The PDK used here is ASAP7 with modified .lib files: the timing, capacitance and power values were changed, while the .lef, .gds and wire RC files are unchanged. All results below are for the modified .lib, and differ from what the original PDK gives.

--- src/rtl/tx_frame_fetch.sv ---
// Transmit-side frame fetcher: reads one frame from the ping-pong buffer and
// streams header, payload and optional CRC-16/MODBUS bytes to the serializer.
module tx_frame_fetch #(
  parameter int A_WIDTH = 8,
  parameter int CRC_EN  = 1
) (
  input  logic               clk,
  input  logic               reset_n,
  input  logic               en,
  input  logic               abort,
  input  logic               unread,
  output logic [A_WIDTH-1:0] rd_addr,
  input  logic [7:0]         rd_byte,
  output logic               rd_done,
  output logic [7:0]         tx_data,
  output logic               tx_valid,
  input  logic               tx_ready,
  output logic               tx_last,
  output logic               busy,
  output logic               len_err
);

  typedef enum logic [3:0] {
    ST_IDLE    = 4'd0,
    ST_LEN_RD  = 4'd1,
    ST_LEN_LAT = 4'd2,
    ST_B_RD    = 4'd3,
    ST_B_LAT   = 4'd4,
    ST_SEND    = 4'd5,
    ST_CRC_L   = 4'd6,
    ST_CRC_H   = 4'd7,
    ST_DONE    = 4'd8
  } state_t;

  localparam logic [A_WIDTH:0] TOTAL_MAX = {1'b1, {A_WIDTH{1'b0}}};
  localparam logic             CRC_ON    = (CRC_EN != 0);

  // Reflected CRC-16/MODBUS, one byte per call
  function automatic logic [15:0] crc_update(input logic [15:0] crc, input logic [7:0] data);
    logic [15:0] c;
    c = crc ^ {8'h00, data};
    for (int i = 0; i < 8; i++) begin
      c = c[0] ? ((c >> 1) ^ 16'hA001) : (c >> 1);
    end
    return c;
  endfunction

  state_t             state_r;
  logic [A_WIDTH-1:0] rd_addr_r;
  logic [7:0]         tx_data_r;
  logic               tx_valid_r;
  logic               tx_last_r;
  logic               rd_done_r;
  logic               busy_r;
  logic               len_err_r;
  logic [15:0]        crc_r;
  logic [A_WIDTH:0]   idx_r;
  logic [A_WIDTH:0]   total_r;

  logic [15:0]        crc_next_s;
  logic [A_WIDTH:0]   len_sum_s;
  logic [A_WIDTH:0]   len_total_s;
  logic               len_clamp_s;
  logic               is_last_s;
  logic               hs_s;

  assign rd_addr  = rd_addr_r;
  assign tx_data  = tx_data_r;
  assign tx_valid = tx_valid_r;
  assign tx_last  = tx_last_r;
  assign rd_done  = rd_done_r;
  assign busy     = busy_r;
  assign len_err  = len_err_r;

  // Next CRC, clamped frame length and handshake decode
  always_comb begin
    crc_next_s = crc_update(crc_r, tx_data_r);
    len_sum_s  = (A_WIDTH+1)'(rd_byte) + (A_WIDTH+1)'(3);
    if (len_sum_s > TOTAL_MAX) begin
      len_total_s = TOTAL_MAX;
      len_clamp_s = 1'b1;
    end else begin
      len_total_s = len_sum_s;
      len_clamp_s = 1'b0;
    end
    is_last_s = (idx_r == (total_r - (A_WIDTH+1)'(1)));
    hs_s      = tx_valid_r & tx_ready;
  end

  // Fetch/stream state machine with registered outputs
  always_ff @(posedge clk) begin
    if (!reset_n) begin
      state_r    <= ST_IDLE;
      rd_addr_r  <= {A_WIDTH{1'b0}};
      tx_data_r  <= 8'h00;
      tx_valid_r <= 1'b0;
      tx_last_r  <= 1'b0;
      rd_done_r  <= 1'b0;
      busy_r     <= 1'b0;
      len_err_r  <= 1'b0;
      crc_r      <= 16'hFFFF;
      idx_r      <= {(A_WIDTH+1){1'b0}};
      total_r    <= {(A_WIDTH+1){1'b0}};
    end else begin
      rd_done_r <= 1'b0;
      len_err_r <= 1'b0;
      // DONE already carries the release pulse, so abort there must not add a second one
      if (abort && (state_r != ST_IDLE) && (state_r != ST_DONE)) begin
        state_r    <= ST_IDLE;
        tx_valid_r <= 1'b0;
        tx_last_r  <= 1'b0;
        rd_done_r  <= 1'b1;
        busy_r     <= 1'b0;
      end else begin
        case (state_r)
          ST_IDLE: begin
            if (en && unread && !abort) begin
              rd_addr_r <= A_WIDTH'(2);
              crc_r     <= 16'hFFFF;
              busy_r    <= 1'b1;
              state_r   <= ST_LEN_RD;
            end else begin
              state_r <= ST_IDLE;
            end
          end
          ST_LEN_RD: state_r <= ST_LEN_LAT;
          ST_LEN_LAT: begin
            total_r   <= len_total_s;
            len_err_r <= len_clamp_s;
            idx_r     <= {(A_WIDTH+1){1'b0}};
            rd_addr_r <= {A_WIDTH{1'b0}};
            state_r   <= ST_B_RD;
          end
          ST_B_RD: state_r <= ST_B_LAT;
          ST_B_LAT: begin
            tx_data_r  <= rd_byte;
            tx_valid_r <= 1'b1;
            tx_last_r  <= is_last_s & ~CRC_ON;
            state_r    <= ST_SEND;
          end
          ST_SEND: begin
            if (hs_s) begin
              crc_r <= crc_next_s;
              idx_r <= idx_r + (A_WIDTH+1)'(1);
              if (is_last_s) begin
                if (CRC_ON) begin
                  tx_data_r  <= crc_next_s[7:0];
                  tx_valid_r <= 1'b1;
                  tx_last_r  <= 1'b0;
                  state_r    <= ST_CRC_L;
                end else begin
                  tx_valid_r <= 1'b0;
                  tx_last_r  <= 1'b0;
                  rd_done_r  <= 1'b1;
                  state_r    <= ST_DONE;
                end
              end else begin
                tx_valid_r <= 1'b0;
                tx_last_r  <= 1'b0;
                rd_addr_r  <= idx_r[A_WIDTH-1:0] + A_WIDTH'(1);
                state_r    <= ST_B_RD;
              end
            end else begin
              state_r <= ST_SEND;
            end
          end
          ST_CRC_L: begin
            if (hs_s) begin
              tx_data_r <= crc_r[15:8];
              tx_last_r <= 1'b1;
              state_r   <= ST_CRC_H;
            end else begin
              state_r <= ST_CRC_L;
            end
          end
          ST_CRC_H: begin
            if (hs_s) begin
              tx_valid_r <= 1'b0;
              tx_last_r  <= 1'b0;
              rd_done_r  <= 1'b1;
              state_r    <= ST_DONE;
            end else begin
              state_r <= ST_CRC_H;
            end
          end
          ST_DONE: begin
            busy_r  <= 1'b0;
            state_r <= ST_IDLE;
          end
          default: begin
            tx_valid_r <= 1'b0;
            tx_last_r  <= 1'b0;
            busy_r     <= 1'b0;
            state_r    <= ST_IDLE;
          end
        endcase
      end
    end
  end

endmodule

--- config.mk ---
export PLATFORM = asap7
export DESIGN_NAME = tx_frame_fetch
export DESIGN_NICKNAME = d
export VERILOG_FILES = /design/src/rtl/tx_frame_fetch.sv
export SDC_FILE = /design/constraint.sdc
export NUM_CORES = 1
export LEC_CHECK = 0
export ABC_AREA = 1
export BUFFER_PORTS_ARGS = -buffer_cell BUFx4_ASAP7_75t_R
export CAP_MARGIN = 0
export CELL_PAD_IN_SITES_DETAIL_PLACEMENT = 1
export CELL_PAD_IN_SITES_GLOBAL_PLACEMENT = 2
export CORE_UTILIZATION = 43
export CORNER = TC
export CTS_BUF_LIST = BUFx8_ASAP7_75t_R
export CTS_CLUSTER_DIAMETER = 40
export DETAILED_ROUTE_END_ITERATION = 10
export PLACE_DENSITY_LB_ADDON = 0.1
export SLEW_MARGIN = 40
export SYNTH_ARGS = -nofsm -noshare
export SYNTH_HDL_FRONTEND = slang
export SYNTH_SLANG_ARGS = --single-unit
export TC_NLDM_LIB_FILES = /design/modified/asap7sc7p5t_AO_RVT_TT_nldm_211120.lib /design/modified/asap7sc7p5t_INVBUF_RVT_TT_nldm_220122.lib /design/modified/asap7sc7p5t_OA_RVT_TT_nldm_211120.lib /design/modified/asap7sc7p5t_SIMPLE_RVT_TT_nldm_211120.lib /design/modified/asap7sc7p5t_SEQ_RVT_TT_nldm_220123.lib
--- constraint.sdc ---
# times in ps, capacitances in fF
create_clock -name clk -period 490 [get_ports clk]
set_clock_uncertainty 15 [all_clocks]
set_input_delay 73.5 -clock clk [delete_from_list [all_inputs] [get_ports clk]]
set_output_delay 73.5 -clock clk [all_outputs]
set_load 2 [all_outputs]
--- asap7_excerpts/config.mk ---
# Excerpt of asap7/config.mk
# A value set with ?= is a default, which the design's own settings replace.
export DONT_USE_CELLS          = *x1p*_ASAP7* *xp*_ASAP7*
export DONT_USE_CELLS          += SDF* ICG*
export PLACE_DENSITY ?= 0.60
export MIN_ROUTING_LAYER       ?= M2
export MIN_CLK_ROUTING_LAYER   ?= M4
export MAX_ROUTING_LAYER       ?= M7
--- asap7_excerpts/tech.lef ---
# Excerpt of asap7/lef/asap7_tech_1x_201209.lef
LAYER M1
  TYPE ROUTING ;
  DIRECTION VERTICAL ;
  PITCH 0.036 ;
  WIDTH 0.018 ;
END M1
LAYER M2
  TYPE ROUTING ;
  DIRECTION HORIZONTAL ;
  WIDTH 0.018 ;
  PITCH 0.045 0.036 ;
END M2
LAYER M3
  TYPE ROUTING ;
  DIRECTION VERTICAL ;
  PITCH 0.036 ;
  WIDTH 0.018 ;
END M3
LAYER M4
  TYPE ROUTING ;
  DIRECTION HORIZONTAL ;
  PITCH 0.048 ;
  WIDTH 0.024 ;
END M4
LAYER M5
  TYPE ROUTING ;
  DIRECTION VERTICAL ;
  PITCH 0.048 ;
  WIDTH 0.024 ;
END M5
LAYER M6
  TYPE ROUTING ;
  DIRECTION HORIZONTAL ;
  PITCH 0.064 ;
  WIDTH 0.032 ;
END M6
LAYER M7
  TYPE ROUTING ;
  DIRECTION VERTICAL ;
  PITCH 0.064 ;
  WIDTH 0.032 ;
  TYPE ROUTING ;
  DIRECTION VERTICAL ;
END M7
# Excerpt of asap7/lef/asap7sc7p5t_28_R_1x_220121a.lef
SITE asap7sc7p5t
  CLASS CORE ;
  SIZE 0.054 BY 0.270 ;
END asap7sc7p5t
--- asap7_excerpts/setRC.tcl ---
# Excerpt of asap7/setRC.tcl
# Resistance in kohm and capacitance in fF, per um of wire. Final timing uses extracted values instead.
set_layer_rc -layer M2 -resistance 4.62311E-02 -capacitance 1.84542E-01
set_layer_rc -layer M3 -resistance 3.63251E-02 -capacitance 1.53955E-01
set_layer_rc -layer M4 -resistance 2.03083E-02 -capacitance 1.89434E-01
set_layer_rc -layer M5 -resistance 1.93005E-02 -capacitance 1.71593E-01
set_layer_rc -layer M6 -resistance 1.18619E-02 -capacitance 1.76146E-01
set_layer_rc -layer M7 -resistance 1.25311E-02 -capacitance 1.47030E-01
set_wire_rc -signal -resistance 3.23151E-02 -capacitance 1.73323E-01
set_wire_rc -clock -resistance 5.13971E-02 -capacitance 1.44549E-01
--- asap7_excerpts/modified/cells.lib ---
/* Modified .lib (not the original ASAP7 values) */
/* An excerpt, not the whole library; the values are the modified ones that the flow read. Cells:
   for some kinds of gate, the type with the most total area after synthesis of the first run. It
   also covers part of the worst setup path after layout of the first run. Delay tables are given
   for some arcs of that path, cut to the rows and columns near its slews and loads. Of an arc's
   conditions, only those that set its delay on the path are kept. The other tables are samples, cut
   to their first index points. All files have the units and conditions of the first. Other cells,
   attributes and tables are omitted. */
/* /design/modified/asap7sc7p5t_AO_RVT_TT_nldm_211120.lib (modified) */
library (asap7sc7p5t_AO_RVT_TT_nldm_211120) {
  delay_model : table_lookup;
  capacitive_load_unit (1,ff);
  leakage_power_unit : "1pW";
  time_unit : "1ps";
  voltage_unit : "1V";
  nom_voltage : 0.7;
  lu_table_template (delay_template_7x7_x1) {
    variable_1 : input_net_transition;
    variable_2 : total_output_net_capacitance;
  }
  cell (AO21x1_ASAP7_75t_R) {
    area : 0.08748;
    pin (Y) {
      direction : output;
      function : "(A1 * A2) + (B)";
      timing () {
        related_pin : "B";
        timing_sense : positive_unate;
        timing_type : combinational;
        when : "(!A1 * A2)";
        cell_fall (delay_template_7x7_x1) {
          index_1 ("10, 20");
          index_2 ("0.72, 1.44");
          values ( \
            "20.5143, 23.3522", \
            "22.8942, 25.7132" \
          );
        }
      }
    }
    pin (A1) {
      direction : input;
      capacitance : 0.405898;
      rise_capacitance : 0.405898;
      fall_capacitance : 0.39966;
    }
    pin (A2) {
      direction : input;
      capacitance : 0.416115;
      rise_capacitance : 0.416115;
      fall_capacitance : 0.415815;
    }
    pin (B) {
      direction : input;
      capacitance : 0.416638;
      rise_capacitance : 0.412092;
      fall_capacitance : 0.416638;
    }
  }
  cell (AOI21x1_ASAP7_75t_R) {
    area : 0.11664;
    leakage_power () {
      value : 215.83;
    }
    pin (Y) {
      direction : output;
      function : "(!A1 * !B) + (!A2 * !B)";
    }
    pin (A1) {
      direction : input;
      capacitance : 0.81214;
      rise_capacitance : 0.802146;
      fall_capacitance : 0.81214;
    }
    pin (A2) {
      direction : input;
      capacitance : 0.703201;
      rise_capacitance : 0.703201;
      fall_capacitance : 0.702599;
    }
    pin (B) {
      direction : input;
      capacitance : 0.82809;
      rise_capacitance : 0.82809;
      fall_capacitance : 0.826652;
    }
  }
}
/* /design/modified/asap7sc7p5t_INVBUF_RVT_TT_nldm_220122.lib (modified) */
library (asap7sc7p5t_INVBUF_RVT_TT_nldm_211120) {
  lu_table_template (delay_template_7x7_x1) {
    variable_1 : input_net_transition;
    variable_2 : total_output_net_capacitance;
  }
  cell (BUFx2_ASAP7_75t_R) {
    area : 0.0729;
    leakage_power () {
      value : 253.752;
    }
    pin (Y) {
      direction : output;
      function : "A";
      timing () {
        related_pin : "A";
        timing_sense : positive_unate;
        timing_type : combinational;
        cell_rise (delay_template_7x7_x1) {
          index_1 ("5, 10, 20");
          index_2 ("1.44, 2.88, 5.76");
          values ( \
            "14.0541, 16.8057, 21.764", \
            "15.5293, 18.2231, 23.2723", \
            "18.2103, 20.9223, 25.8588" \
          );
        }
      }
    }
    pin (A) {
      direction : input;
      capacitance : 0.491537;
      rise_capacitance : 0.491537;
      fall_capacitance : 0.491492;
    }
  }
  cell (INVx1_ASAP7_75t_R) {
    area : 0.04374;
    leakage_power () {
      value : 74.6918;
    }
    pin (Y) {
      direction : output;
      function : "!A";
      timing () {
        related_pin : "A";
        timing_sense : negative_unate;
        timing_type : combinational;
        cell_rise (delay_template_7x7_x1) {
          index_1 ("20, 40, 80");
          index_2 ("1.44, 2.88, 5.76, 11.52");
          values ( \
            "16.3374, 22.6461, 34.7295, 58.8947", \
            "22.1475, 30.2126, 42.7592, 66.8889", \
            "30.0919, 41.4525, 58.122, 83.4099" \
          );
        }
      }
    }
    pin (A) {
      direction : input;
      capacitance : 0.545537;
      rise_capacitance : 0.545537;
      fall_capacitance : 0.545289;
    }
  }
}
/* /design/modified/asap7sc7p5t_OA_RVT_TT_nldm_211120.lib (modified) */
library (asap7sc7p5t_OA_RVT_TT_nldm_211120) {
  lu_table_template (delay_template_7x7_x1) {
    variable_1 : input_net_transition;
    variable_2 : total_output_net_capacitance;
  }
  power_lut_template (power_template_7x7_x1) {
    variable_1 : input_transition_time;
    variable_2 : total_output_net_capacitance;
  }
  cell (OA21x2_ASAP7_75t_R) {
    area : 0.10206;
    leakage_power () {
      value : 232.947;
    }
    pin (Y) {
      direction : output;
      function : "(A1 * B) + (A2 * B)";
      timing () {
        related_pin : "A1";
        timing_sense : positive_unate;
        timing_type : combinational;
        cell_rise (delay_template_7x7_x1) {
          index_1 ("5, 10, 20");
          index_2 ("1.44, 2.88");
          values ( \
            "16.8279, 19.7702", \
            "18.0413, 20.9815", \
            "20.6822, 23.5778" \
          );
        }
      }
      internal_power () {
        related_pin : "B";
        when : "(!A1 * A2)";
        rise_power (power_template_7x7_x1) {
          index_1 ("5, 10");
          index_2 ("1.44, 2.88, 5.76");
          values ( \
            "0.176781, 0.185324, 0.193991", \
            "0.173012, 0.181298, 0.190186" \
          );
        }
      }
    }
    pin (A1) {
      direction : input;
      capacitance : 0.52695;
      rise_capacitance : 0.519788;
      fall_capacitance : 0.52695;
    }
    pin (A2) {
      direction : input;
      capacitance : 0.555646;
      rise_capacitance : 0.554728;
      fall_capacitance : 0.555646;
    }
    pin (B) {
      direction : input;
      capacitance : 0.544021;
      rise_capacitance : 0.544021;
      fall_capacitance : 0.536855;
    }
  }
}
/* /design/modified/asap7sc7p5t_SIMPLE_RVT_TT_nldm_211120.lib (modified) */
library (asap7sc7p5t_SIMPLE_RVT_TT_nldm_211120) {
  lu_table_template (delay_template_7x7_x1) {
    variable_1 : input_net_transition;
    variable_2 : total_output_net_capacitance;
  }
  power_lut_template (power_template_7x7_x1) {
    variable_1 : input_transition_time;
    variable_2 : total_output_net_capacitance;
  }
  cell (AND3x1_ASAP7_75t_R) {
    area : 0.08748;
    leakage_power () {
      value : 97.7372;
    }
    pin (Y) {
      direction : output;
      function : "(A * B * C)";
      timing () {
        related_pin : "A";
        timing_sense : positive_unate;
        timing_type : combinational;
        cell_fall (delay_template_7x7_x1) {
          index_1 ("40, 80");
          index_2 ("5.76, 11.52");
          values ( \
            "57.9968, 84.5555", \
            "67.4198, 93.9854" \
          );
        }
      }
    }
    pin (A) {
      direction : input;
      capacitance : 0.507189;
      rise_capacitance : 0.506628;
      fall_capacitance : 0.507189;
    }
    pin (B) {
      direction : input;
      capacitance : 0.475593;
      rise_capacitance : 0.475593;
      fall_capacitance : 0.465347;
    }
    pin (C) {
      direction : input;
      capacitance : 0.474969;
      rise_capacitance : 0.474969;
      fall_capacitance : 0.463778;
    }
  }
  cell (NAND2x1_ASAP7_75t_R) {
    area : 0.08748;
    leakage_power () {
      value : 108.57;
    }
    pin (Y) {
      direction : output;
      function : "(!A) + (!B)";
      timing () {
        related_pin : "B";
        timing_sense : negative_unate;
        timing_type : combinational;
        cell_rise (delay_template_7x7_x1) {
          index_1 ("10, 20");
          index_2 ("0.72, 1.44, 2.88");
          values ( \
            "10.2636, 13.3003, 19.2327", \
            "13.4415, 16.9477, 22.878" \
          );
        }
      }
      internal_power () {
        related_pin : "B";
        rise_power (power_template_7x7_x1) {
          index_1 ("5, 10");
          index_2 ("0.72, 1.44, 2.88");
          values ( \
            "0.149299, 0.155238, 0.160048", \
            "0.143426, 0.148079, 0.153461" \
          );
        }
      }
    }
    pin (A) {
      direction : input;
      capacitance : 0.683226;
      rise_capacitance : 0.683226;
      fall_capacitance : 0.65824;
    }
    pin (B) {
      direction : input;
      capacitance : 0.683328;
      rise_capacitance : 0.682302;
      fall_capacitance : 0.683328;
    }
  }
  cell (NOR2x1_ASAP7_75t_R) {
    area : 0.08748;
    leakage_power () {
      value : 80.4215;
    }
    pin (Y) {
      direction : output;
      function : "(!A * !B)";
      timing () {
        related_pin : "B";
        timing_sense : negative_unate;
        timing_type : combinational;
        cell_fall (delay_template_7x7_x1) {
          index_1 ("20, 40, 80");
          index_2 ("0.72, 1.44, 2.88");
          values ( \
            "11.9157, 15.1308, 20.2643", \
            "15.5839, 19.9659, 26.7284", \
            "20.5922, 26.4797, 35.8065" \
          );
        }
      }
    }
    pin (A) {
      direction : input;
      capacitance : 0.700952;
      rise_capacitance : 0.67462;
      fall_capacitance : 0.700952;
    }
    pin (B) {
      direction : input;
      capacitance : 0.712026;
      rise_capacitance : 0.712026;
      fall_capacitance : 0.710297;
    }
  }
  cell (OR3x1_ASAP7_75t_R) {
    area : 0.08748;
    leakage_power () {
      value : 108.665;
    }
    pin (Y) {
      direction : output;
      function : "(A) + (B) + (C)";
      timing () {
        related_pin : "A";
        timing_sense : positive_unate;
        timing_type : combinational;
        cell_rise (delay_template_7x7_x1) {
          index_1 ("5, 10");
          index_2 ("0.72, 1.44, 2.88");
          values ( \
            "16.0987, 19.8016, 26.8386", \
            "18.1263, 21.8222, 28.8704" \
          );
        }
      }
    }
    pin (A) {
      direction : input;
      capacitance : 0.597424;
      rise_capacitance : 0.597424;
      fall_capacitance : 0.595306;
    }
    pin (B) {
      direction : input;
      capacitance : 0.558593;
      rise_capacitance : 0.54716;
      fall_capacitance : 0.558593;
    }
    pin (C) {
      direction : input;
      capacitance : 0.558881;
      rise_capacitance : 0.546383;
      fall_capacitance : 0.558881;
    }
  }
  cell (XOR2x2_ASAP7_75t_R) {
    area : 0.16038;
    leakage_power () {
      value : 311.084;
    }
    pin (Y) {
      direction : output;
      function : "(A * !B) + (!A * B)";
      timing () {
        related_pin : "A";
        timing_sense : positive_unate;
        timing_type : combinational;
        when : "!B";
        cell_rise (delay_template_7x7_x1) {
          index_1 ("5, 10");
          index_2 ("1.44, 2.88");
          values ( \
            "30.9084, 36.1503", \
            "32.527, 37.7654" \
          );
        }
      }
    }
    pin (A) {
      direction : input;
      capacitance : 0.718253;
      rise_capacitance : 0.654535;
      fall_capacitance : 0.718253;
    }
    pin (B) {
      direction : input;
      capacitance : 0.758184;
      rise_capacitance : 0.758184;
      fall_capacitance : 0.752183;
    }
  }
}
/* /design/modified/asap7sc7p5t_SEQ_RVT_TT_nldm_220123.lib (modified) */
library (asap7sc7p5t_SEQ_RVT_TT_nldm_220123) {
  lu_table_template (delay_template_7x7) {
    variable_1 : input_net_transition;
    variable_2 : total_output_net_capacitance;
  }
  power_lut_template (passive_power_template_7x1) {
    variable_1 : input_transition_time;
  }
  cell (DFFHQNx1_ASAP7_75t_R) {
    area : 0.2916;
    leakage_power () {
      value : 346.903;
    }
    pin (QN) {
      direction : output;
      function : "IQN";
      timing () {
        related_pin : "CLK";
        timing_sense : non_unate;
        timing_type : rising_edge;
        cell_rise (delay_template_7x7) {
          index_1 ("5, 10, 20");
          index_2 ("1.44, 2.88, 5.76");
          values ( \
            "65.7333, 75.8125, 92.7132", \
            "67.9319, 78.0133, 94.9117", \
            "72.0717, 82.152, 99.0517" \
          );
        }
      }
    }
    pin (CLK) {
      direction : input;
      capacitance : 0.34181;
      rise_capacitance : 0.341616;
      fall_capacitance : 0.34181;
      internal_power () {
        when : "(!D * !QN)";
        fall_power (passive_power_template_7x1) {
          index_1 ("5, 10, 20");
          values ( \
            "0.602529, 0.598925, 0.592731" \
          );
        }
      }
    }
    pin (D) {
      direction : input;
      capacitance : 0.402352;
      rise_capacitance : 0.402352;
      fall_capacitance : 0.400108;
    }
    ff (IQN,IQNN) {
      clocked_on : "CLK";
      next_state : "!D";
    }
  }
}
The following results are with the modified .lib, not the original.
# The excerpt's cells in the synthesized netlist of the first run
synth_cell_usage:
  columns: ["cell", "n", "area_um2"]
  rows:
  - ["DFFHQNx1", 59, 17.204]
  - ["NAND2x1", 68, 5.949]
  - ["OA21x2", 43, 4.389]
  - ["NOR2x1", 45, 3.937]
  - ["AOI21x1", 31, 3.616]
  - ["INVx1", 70, 3.062]
  - ["AO21x1", 29, 2.537]
  - ["XOR2x2", 15, 2.406]
  - ["AND3x1", 13, 1.137]
  - ["BUFx2", 11, 0.802]
  - ["OR3x1", 5, 0.437]
  - ["other types (24)", 96, 12.451]
  - ["all cells", 485, 57.926]

# Cell delays on the worst setup path of the routed design of the first run
# Extracted parasitics: loads include the wires, and delays are computed at the effective capacitance, not at the whole load.
layout_path_start:
  kind: "register to register"
  launch_clk_at_ps: 41.2
layout_path_arcs:
  columns: ["cell", "pins", "edges", "wire_delay_in_ps", "in_slew_ps", "fanout", "load_fF", "cell_delay_ps", "t_out_ps"]
  rows:
  - ["DFFHQNx1", "CLK->QN", "rise->rise", 0.0, 10.5, 4, 3.63, 82.5, 123.6]
  - ["INVx2", "A->Y", "rise->fall", 0.3, 56.2, 3, 2.52, 19.4, 143.3]
  - ["NAND2x2", "B->Y", "fall->rise", 0.2, 22.5, 6, 5.07, 22.2, 165.6]
  - ["NOR2x2", "B->Y", "rise->fall", 0.7, 39.7, 3, 2.63, 19.2, 185.5]
  - ["NAND2x2", "B->Y", "fall->rise", 0.2, 25.9, 10, 7.85, 29.1, 214.8]
  - ["INVx2", "A->Y", "rise->fall", 1.0, 54.5, 13, 11.97, 41.7, 257.4]
  - ["AND3x1", "A->Y", "fall->fall", 2.0, 56.4, 12, 6.76, 65.9, 325.4]
  - ["INVx1", "A->Y", "fall->rise", 0.8, 73.2, 4, 3.17, 41.0, 367.2]
  - ["NOR2x1", "B->Y", "rise->fall", 0.3, 49.1, 1, 0.48, 15.1, 382.7]
  - ["AO21x1", "B->Y", "fall->fall", 0.0, 14.9, 1, 0.80, 22.0, 404.7]
  - ["NAND2x1", "B->Y", "fall->rise", 0.1, 10.4, 1, 0.63, 10.0, 414.7]
layout_capture:
  arrival_time_ps: 414.8
  required_ps: 498.2
  setup_slack_ps: 83.4

The following results are with the modified .lib, not the original.
==> impl_metrics.yaml, run 1 <==
die:
  row_count: 42
  initial_utilization_pct: 44.20
  fp.dieArea_um2: 185.1
  pin_count: 35
  core_um2: 131.0
  dieHeight_um: 13.61
  dieWidth_um: 13.61
min_path:
  min_from: "rd_byte[7]"
  worst_hold_path_type: "primary input to flip-flop"
  hold_path_end: "total_r[8]"
  hold_depth: 3
outcome:
  outcome: "completed"
cts:
  cts_buffer_depth: 2
  ctsResizeCount: 0
  cts.hold.buffers_added: 0
  cts_tree: "done"
  insertion_delay_ps: 42
  cts_buffers: 9
  cts_setup_buffers: 0
  htreeDepth: 3
  ctsRootBufferMaster: "BUFx8"
  cts.sinks: 59
  clk_pin_slew_worst_paths_ps: 11
sta:
  min_period_ps: 406.6
  worst_slew_pin_slew_ps: 95.94
  slew_violations: 0
  rsz0062_at_grt: "false"
  timing.slew.headroom_pct: 70.02
  fin_crit_sh_pct: 82.97
  setup_tns_ps: 0
  fmax_mhz: 2460
  finalSetupViolCount: 0
  hold_violations: 0
route:
  routed_wl_um: 1183
  detail_route.wl_per_cell_um: 1.949
  first_pass_iters: 3
  ant_nets: 0
  drtIter0Drc: 59
  drc: 0
  vias: 3948
  vias_per_cell: 6.504
logic_synthesis:
  synth_area_per_cell_um2: 0.1194
  yosysTopAreaCell: "DFFHQNx1"
  synth_nets: 499
  synth_top_area_share_pct: 29.70
  synth_area_um2: 57.93
  synth_warnings: 1
  yosys_register_bits: 59
  yosysSeqAreaShare_pct: 29.70
  synth.distinct_cells: 35
  synthCells: 485
  async_reset_ff_share_pct: 0
  synthFlopType: "DFFHQNx1"
  synth_area_leaders: "DFFHQNx1 (30%), NAND2x1 (10%), OA21x2 (7.6%)"
setup_path:
  r2r_start: "state_r[2]"
  arrival_ps: 415
  ff2ff_path_depth: 10
  critPathRequiredTime_ps: 498
  start_kind: "flip-flop"
  r2r-end: "crc_r[6]"
  critical_path_class: "flip-flop to flip-flop"
  worstPathMaxFanout: 13
  r2r_slack_ps: 83
  endpoint_kind: "flip-flop"
power_and_ir_drop:
  peakVddDrop_uv: 1964
  leakagePower_nw: 91.16
  post-layout-total-power_w: 0.0003834
  powerDensity_nw_per_um2: 5888
cells_and_area:
  diodes: 0
  mostFrequentLayoutCells: "INVx1 (71), NAND2x1 (68), DFFHQNx1 (59), NOR2x1 (45), OA21x2 (43)"
  syn_to_final_growth_pct: 12.41
  drive_gt1_share_pct: 28.87
  layout.cells.most_common: "INVx1"
  nets: 532
placement:
  gpl.final_weighted_congestion: 0.5212
  dp_hpwl_um: 923
  io_buffers: 34
global_routing:
  use_m2_pct: 17.74
  gr-max-usage-layer: "M3"
  grt_pass1_vias: 3960
  use_m4_pct: 2.153
  track_usage_pct: 8.407
  grt-ovfl-total: 0
  grt_pass1_wl_um: 1927
  grt_max_degree: 33
  use_m3_pct: 18.07
run:
  maxCapViolations: 0
## state kept, by name, indices dropped and copies added, names as in the netlist
register	count
state_r	4
tx_last	1
rd_done	1
len_err	1
crc_r	16
total_r	9
idx_r	9
rd_addr	8
tx_data	8
busy	1
tx_valid	1
## power by group
| group | total (W) | switching [W] | internal [W] |
|---|---|---|---|
| Clock | 0.000135 | 0.0000488 | 0.0000864 |
| Sequential | 0.000171 | 0.00000654 | 0.000165 |
| Combinational | 0.0000771 | 0.0000399 | 0.0000371 |
| Total | 0.000383 | 0.0000952 | 0.000288 |
## worst max-delay path, stage by stage, from the launching register on
cell      delay, ps
DFFHQNx1         82
INVx2            19
NAND2x2          22
NOR2x2           19
NAND2x2          29
INVx2            42
AND3x1           66
INVx1            41
NOR2x1           15
AO21x1           22
NAND2x1          10
## kinds of logic after synthesis
family | Yosys count | synth area share [%]
and+or+nand+nor | 167 | 28.67
AOI/OAI and AO/OA | 142 | 26.43
xor gates and xnor gates | 26 | 7.199
DFF | 59 | 29.70
buffers and inverters | 91 | 8.004
## per-layer routing
layer | vias to the layer above | wire (um)
M1 | 1634 | -
M2 | 2180 | 483
M3 | 97 | 617
M4 | 37 | 46
M5 | 0 | 35
M6 | 0 | 0
M7 | - | 0
## area by class of cell
| type | instances | area (um2) |
|---|---|---|
| clock buffer | 11 | 1.925 |
| fill | 905 | 65.93 |
| clock inverter | 5 | 0.3208 |
| tap | 84 | 2.449 |
| timing repair buffer | 35 | 3.558 |
| multi-input combinational | 335 | 36.09 |
| sequential | 59 | 17.20 |
| inverter | 78 | 3.572 |
## stage by stage
stage / setup WS, ps / instance area [um2] / std cells / util [%] / hold slack (ps)
3_5_place_dp: 82.67 / 62.87 / 591 / 47.98 / 58.90
6_report: 83.43 / 65.11 / 607 / 49.69 / 50.99
5_1_grt: 69.79 / 65.11 / 607 / 49.69 / 50.78
3_3_place_gp: 94.31 / 62.87 / 591 / 47.98 / 58.12
2_1_floorplan: 161.3 / 57.93 / 485 / - / 55.13
4_1_cts: 86.82 / 65.11 / 607 / 49.69 / 50.03
## worst max-delay path by stage
stage	startpoint	slack [ps]	cells past startpoint	end
finish	state_r[2]	83	10	crc_r[6]
CTS	state_r[2]	87	10	crc_r[6]
detailed placement	state_r[2]	83	10	crc_r[6]
floorplan	total_r[0]	161	12	rd_addr[5]
global route	state_r[2]	70	10	crc_r[6]
global placement	state_r[2]	94	10	crc_r[6]
## Yosys cell counts, types with 2 or more instances
master    instances
AND3x1           13
NAND2x2           9
AND2x2            4
INVx2             6
AO32x1            2
OAI21x1          21
NOR2x2            3
NAND3x1          11
OR3x1             5
AOI21x1          31
NAND2x1          68
OA21x2           43
AO22x1           10
BUFx2            11
NOR2x1           45
XOR2x2           15
INVx1            70
AO21x1           29
OA211x2           3
DFFHQNx1         59
NOR3x1            3
XNOR2x2          11
Note: power is estimated with default switching activity, not from simulation.
==> run 2: changes to the inputs <==
--- a/config.mk
+++ b/config.mk
@@ -10,7 +10,7 @@
 export CAP_MARGIN = 0
 export CELL_PAD_IN_SITES_DETAIL_PLACEMENT = 1
 export CELL_PAD_IN_SITES_GLOBAL_PLACEMENT = 2
-export CORE_UTILIZATION = 43
+export CORE_UTILIZATION = 36
 export CORNER = TC
 export CTS_BUF_LIST = BUFx8_ASAP7_75t_R
 export CTS_CLUSTER_DIAMETER = 40
==> constraint.sdc (replaced) <==
# times in ps, capacitances in fF
create_clock -name clk -period 370 [get_ports clk]
set_clock_uncertainty 15 [all_clocks]
set_input_delay 55.5 -clock clk [delete_from_list [all_inputs] [get_ports clk]]
set_output_delay 55.5 -clock clk [all_outputs]
set_load 2 [all_outputs]
The following results are with the modified .lib, not the original.
==> run 2 against run 1 <==
Utilization shrank 7.4 points. Count of clock-buffer cells in the layout is the same. Register-to-register slack lost 54 ps.
==> impl_metrics.yaml, run 2 (synthesis results as in run 1) <==
outcome:
  outcome: "completed"
sta:
  fin_crit_sh_pct: 91.92
  rsz0062_at_grt: "false"
  min_period_ps: 340.1
  timing.hold.ws_ps: 32.74
  hold_violations: 0
  fmax_mhz: 2940
  timing.slew.headroom_pct: 70.92
  slew_violations: 0
  worst_slew_pin_slew_ps: 93.04
  setup_tns_ps: 0
  finalSetupViolCount: 0
power_and_ir_drop:
  powerDensity_nw_per_um2: 7626
  swShare_pct: 24.49
  clockPowerShare_pct: 34.7
  peakVddDrop_uv: 1683
  leakagePower_nw: 95.68
  seqPwrFrac_pct: 44.7
  p_int_w: 0.0003821
  post-layout-total-power_w: 0.0005062
  power.switching_w: 0.0001240
  p_comb_share_pct: 20.6
die:
  row_count: 46
  core_um2: 156.9
  dieWidth_um: 14.68
  pin_count: 35
  dieHeight_um: 14.68
  initial_utilization_pct: 36.91
  fp.dieArea_um2: 215.6
cells_and_area:
  reg.largest.list: "crc_r: 16 flops, idx_r: 9 flops, total_r: 9 flops"
  largest-register: "crc_r"
  nets: 544
  diodes: 0
  final_core_util_pct: 42.30
  mostFrequentLayoutCells: "INVx1 (73), NAND2x1 (68), DFFHQNx1 (59), NOR2x1 (45), OA21x2 (43)"
  syn_to_final_growth_pct: 14.60
  layout.cells.most_common: "INVx1"
  largest_register_ffs: 16
  drive_gt1_share_pct: 30.09
route:
  detail_route.wl_per_cell_um: 1.936
  ant_nets: 0
  wl_m2_um: 500
  first_pass_iters: 4
  highest_layer: "M5"
  vias_per_cell: 6.367
  wl_m4_um: 50
  m3_length_um: 621
  drc: 0
  drtIter0Drc: 71
  routed_wl_um: 1214
  vias: 3992
setup_path:
  cp_slowest_cell: "DFFHQNx1"
  ff2ff_path_depth: 11
  r2r_slack_ps: 30
  r2r_start: "total_r[1]"
  worstPathMaxFanout: 16
  crit_path_max_incr_delay_ps: 86
  cp_common_cell: "NAND2x2"
  r2r-end: "rd_addr[7]"
  cp_num_buf_inv: 1
  critical_path_class: "flip-flop to flip-flop"
  arrival_ps: 351
  crit_path_cell_trace: "NAND2x2 -> NOR2x2 -> INVx4 -> NAND2x2 -> AO21x1 -> NAND2x1 -> NOR3x1 -> NAND2x2 -> OAI21x1 -> AOI21x1 -> OA21x2"
  critPathRequiredTime_ps: 381
  start_kind: "flip-flop"
  endpoint_kind: "flip-flop"
  crit_family: "simple AND/OR/NAND/NOR gates"
min_path:
  min_from: "reset_n"
  worst_hold_path_type: "primary input to flip-flop"
  hold_path_end: "crc_r[12]"
  hold_depth: 2
global_routing:
  grt_pass1_wl_um: 1963
  grt-ovfl-total: 0
  grt_max_degree: 33
  grt_pass1_vias: 3967
  track_usage_pct: 7.394
cts:
  ctsRootBufferMaster: "BUFx8"
  cts.sinks: 59
  htreeDepth: 3
  cts.hold.buffers_added: 0
  insertion_delay_ps: 41
  cts_buffers: 9
  ctsResizeCount: 0
  cts_buffer_depth: 2
  clk_pin_slew_worst_paths_ps: 11
  cts_tree: "done"
  cts_setup_buffers: 0
placement:
  io_buffers: 34
  dp_hpwl_um: 947.7
  gpl.final_weighted_congestion: 0.5156
run:
  maxCapViolations: 0
==> run 2: cell types whose count changed in the layout (fill, tap and decap cells not counted), sizes merged <==
cell  change
BUF      +12
==> run 2: routing by layer <==
layer | vias up | GRT usage (%)
M1 | 1658 | -
M2 | 2213 | 15.46
M3 | 85 | 15.71
M4 | 36 | 1.712
M5 | 0 | 2.832
M6 | 0 | 0
M7 | - | 0
==> run 2: worst max path at each step <==
stage,from,endpoint,slack (ps),depth (start not counted)
finish,total_r[1],rd_addr[7],30,11
global route,total_r[1],rd_addr[4],10,10
CTS,total_r[1],rd_addr[7],26,11
detailed placement,total_r[1],rd_addr[3],24,11
global placement,total_r[1],rd_addr[2],31,10
floorplan,total_r[0],rd_addr[5],41,12
==> run 2: final cells by class <==
class                   instances  area [um2]
fillers                      1053       90.56
flip-flops and latches         59       17.20
clock inverters                 5      0.2479
inverters                      78       3.572
multi-input cells             335       36.09
well taps                      92       2.683
repair buffers                 47       4.666
clock buffers                  11       1.925
==> run 2: worst register-to-register path, stage delays in order, from the launching register on <==
cell and delay [ps]:
DFFHQNx1 86, NAND2x2 28, NOR2x2 25, INVx4 15, NAND2x2 10, AO21x1 21, NAND2x1 11, NOR3x1 21
NAND2x2 19, OAI21x1 33, AOI21x1 23, OA21x2 18
==> run 2: per-stage QoR <==
step                      setup WS (ps)  cells  cell area [um2]
final                             29.90    627            66.38
after global routing              10.20    627            66.38
after CTS                         25.77    627            66.38
after detailed placement          23.88    611            64.21
after global placement            31.07    611            64.21
after floorplan                   41.35    485            57.93
==> run 2: power groups by stage <==
stage | Combinational [W] | Sequential [W] | Clock (W)
2_1_floorplan | 0.0000839 | 0.000230 | 0
3_3_place_gp | 0.000105 | 0.000231 | 0
3_5_place_dp | 0.000106 | 0.000231 | 0
4_1_cts | 0.000106 | 0.000226 | 0.000179
5_1_grt | 0.000111 | 0.000227 | 0.000185
6_report | 0.000104 | 0.000226 | 0.000176
==> run 3: changes to the inputs <==
--- a/config.mk
+++ b/config.mk
@@ -5,7 +5,7 @@
 export SDC_FILE = /design/constraint.sdc
 export NUM_CORES = 1
 export LEC_CHECK = 0
-export ABC_AREA = 1
+export ABC_AREA = 0
 export BUFFER_PORTS_ARGS = -buffer_cell BUFx4_ASAP7_75t_R
 export CAP_MARGIN = 0
 export CELL_PAD_IN_SITES_DETAIL_PLACEMENT = 1
@@ -16,6 +16,7 @@
 export CTS_CLUSTER_DIAMETER = 40
 export DETAILED_ROUTE_END_ITERATION = 10
 export PLACE_DENSITY_LB_ADDON = 0.1
+export SETUP_SLACK_MARGIN = 50.0
 export SLEW_MARGIN = 40
 export SYNTH_ARGS = -nofsm -noshare
 export SYNTH_HDL_FRONTEND = slang
The following results are with the modified .lib, not the original.
==> run 3 against run 2 <==
The run now ends with negative setup slack unresolved. Sequential power increased by 8%. Sequential cell count unchanged. Area after synthesis decreased by 5.6%. Global-route usage increased by 0.43 points. Worst setup slack got worse by 46 ps. Cell area increased by 5.8%. Maximum frequency decreased by 12%. Routed wire length increased by 6.7%. Critical path type unchanged.
==> impl_metrics.yaml, run 3 <==
outcome:
  outcome: "finished with violations"
  violations: "negative setup slack"
route:
  m3_length_um: 674
  highest_layer: "M5"
  vias: 4185
  first_pass_iters: 4
  vias_per_cell: 6.643
  detail_route.wl_per_cell_um: 2.056
  wl_m2_um: 533
  ant_nets: 0
  drc: 0
  routed_wl_um: 1295
  drtIter0Drc: 99
  wl_m4_um: 52
logic_synthesis:
  yosysSeqAreaShare_pct: 31.48
  yosys_register_bits: 59
  synthAdderAreaFrac_pct: 0
  async_reset_ff_share_pct: 0
  synth_area_per_cell_um2: 0.1228
  synthMostInstantiatedCell: "DFFHQNx1"
  synthXorXnorAreaFrac_pct: 12.88
  synthFlopType: "DFFHQNx1"
  synth_nets: 459
  synth_area_leaders: "DFFHQNx1 (31%), NAND2x1 (7.7%), XNOR2x2 (6.2%)"
  yosysTopAreaCell: "DFFHQNx1"
  synth_compound_area_share_pct: 21.18
  synth_warnings: 1
  synth.distinct_cells: 35
  synthCells: 445
  yosys.area_share.simple_pct: 24.86
  synth_top_cells_by_count: "DFFHQNx1 (59), NAND2x1 (48), INVx1 (43)"
  synth_area_um2: 54.66
  synth_comb_area_leader: "simple AND/OR/NAND/NOR gates"
  synth_top_area_share_pct: 31.48
setup_path:
  crit_family: "simple AND/OR/NAND/NOR gates"
  arrival_ps: 396
  cp_num_buf_inv: 1
  cp_slowest_cell: "DFFHQNx1"
  worstPathMaxFanout: 6
  crit_path_max_incr_delay_ps: 75
  critical_path_class: "flip-flop to flip-flop"
  endpoint_kind: "flip-flop"
  start_kind: "flip-flop"
  critPathRequiredTime_ps: 380
  crit_path_cell_trace: "AND4x2 -> XNOR2x2 -> AND5x2 -> AO32x2 -> BUFx3 -> NAND2x1 -> AND3x2"
cells_and_area:
  syn_to_final_growth_pct: 28.52
  mostFrequentLayoutCells: "BUFx3 (73), DFFHQNx1 (59), INVx1 (43), NAND2x1 (40), AO21x1 (36)"
  fillers: 1011
  multi_input_area_um2: 33.64
  final_core_util_pct: 47.17
  layout.cells.most_common: "BUFx3"
  reg.largest.list: "crc_r: 16 flops, idx_r: 9 flops, total_r: 9 flops"
  nets: 549
  drive_gt1_share_pct: 47.96
  largest-register: "crc_r"
  final-seq-area_um2: 17.20
  diodes: 0
  largest_register_ffs: 16
run:
  maxCapViolations: 0
sta:
  slew_violations: 0
  hold_violations: 0
  fin_crit_sh_pct: 104.3
  fin_ws_ps: -15.94
  setup_tns_ps: -142.3
  min_period_ps: 385.9
  timing.slew.headroom_pct: 57.88
  rsz0062_at_grt: "true"
  fmax_mhz: 2591
  finalSetupViolCount: 15
  worst_slew_pin_slew_ps: 134.8
cts:
  cts.sinks: 59
  ctsRootBufferMaster: "BUFx8"
  htreeDepth: 3
  clk_pin_slew_worst_paths_ps: 11
  cts_buffer_depth: 2
  cts_buffers: 9
  cts.hold.buffers_added: 0
  insertion_delay_ps: 42
  cts_tree: "done"
power_and_ir_drop:
  powerDensity_nw_per_um2: 10550
  seqPwrFrac_pct: 32.8
  leakagePower_nw: 126.2
  swShare_pct: 26.45
  clockPowerShare_pct: 26.2
  p_int_w: 0.0005450
  power.switching_w: 0.0001960
  p_comb_share_pct: 41.1
  peakVddDrop_uv: 2171
  post-layout-total-power_w: 0.0007411
die:
  initial_utilization_pct: 36.70
  fp.dieArea_um2: 205.1
  dieWidth_um: 14.32
  row_count: 45
  pin_count: 35
  dieHeight_um: 14.32
  core_um2: 148.9
global_routing:
  grt_max_degree: 40
  grt_pass1_wl_um: 2038
  grt_pass1_vias: 4149
  track_usage_pct: 7.820
  grt-ovfl-total: 0
min_path:
  worst_hold_path_type: "primary input to flip-flop"
placement:
  gpl.final_weighted_congestion: 0.5261
  dp_hpwl_um: 926.9
  io_buffers: 34
==> run 3: cell types whose count changed in the layout (fill, tap and decap cells not counted), moves of 11 or more <==
| cell | before | now |
|---|---|---|
| OAI21x1 | 21 | 4 |
| OR3x1 | 5 | 17 |
| AND4x1 | 1 | 13 |
| NAND2x1 | 68 | 40 |
| INVx1 | 73 | 43 |
| NOR2x1 | 45 | 9 |
| AND2x2 | 4 | 16 |
| OA21x2 | 43 | 15 |
| BUFx3 | 12 | 73 |
| BUFx6f | 1 | 12 |
| AOI21x1 | 31 | 6 |
| OA211x2 | 3 | 23 |
==> run 3: cell families (layout without fill, tap and decap cells) <==
family / count (synthesis) / after routing
compound gates: 106 / 106
buf+inv: 88 / 183
xor+xnor: 43 / 43
simple gates: 149 / 149
flops: 59 / 59
==> run 3: layout make-up <==
class                           count  area share [%]
Sequential cell                    59           24.49
Multi-Input combinational cell    298           47.88
Inverter                           45           3.010
Timing Repair Buffer              122           17.43
Tap cell                           90           3.736
Clock buffer                       13           3.238
Clock inverter                      3          0.2076
==> run 3: worst paths after layout <==
| path | startpoint | end | slack (ps) | depth (start not counted) |
|---|---|---|---|---|
| worst max-delay path | total_r[1] | rd_addr[1] | -16 | 7 |
| worst min-delay path | rd_byte[1] | len_err | 26 | 2 |
| worst max register to register | total_r[1] | rd_addr[1] | -16 | 7 |
| worst min register to register | busy | busy | 58 | 2 |
==> run 3: through the flow <==
step                      cell area [um2]  instances  setup WS [ps]  hold WS [ps]
final                               70.25        630         -15.94         25.81
after global routing                70.25        630         -25.99         24.80
after CTS                           68.61        622         -18.95         24.82
after detailed placement            63.61        588         -32.10         58.59
after global placement              63.61        588         -26.46         58.13
after floorplan                     55.40        445         -35.54         44.20
==> run 3: what timing repair did <==
item                                    in CTS  in global routing
endpoints found under the setup margin      35                 40
setup buffers                               17                  6
gates cloned                                 1                  2
pin swaps                                   33                 16
gates resized for setup                     23                 24
==> run 3: layer usage <==
metal / global-route usage, % / vias up
M4: 1.644 / 32
M5: 2.471 / 0
M2: 16.93 / 2371
M6: 0 / 0
M7: 0 / -
M3: 16.67 / 114
M1: - / 1668
==> run 3: power groups by stage <==
| stage | logic [W] | registers (W) | clock network (W) |
|---|---|---|---|
| floorplan | 0.000197 | 0.000251 | 0 |
| global placement | 0.000270 | 0.000247 | 0 |
| detailed placement | 0.000270 | 0.000247 | 0 |
| CTS | 0.000292 | 0.000243 | 0.000197 |
| global route | 0.000320 | 0.000244 | 0.000204 |
| finish | 0.000304 | 0.000243 | 0.000194 |
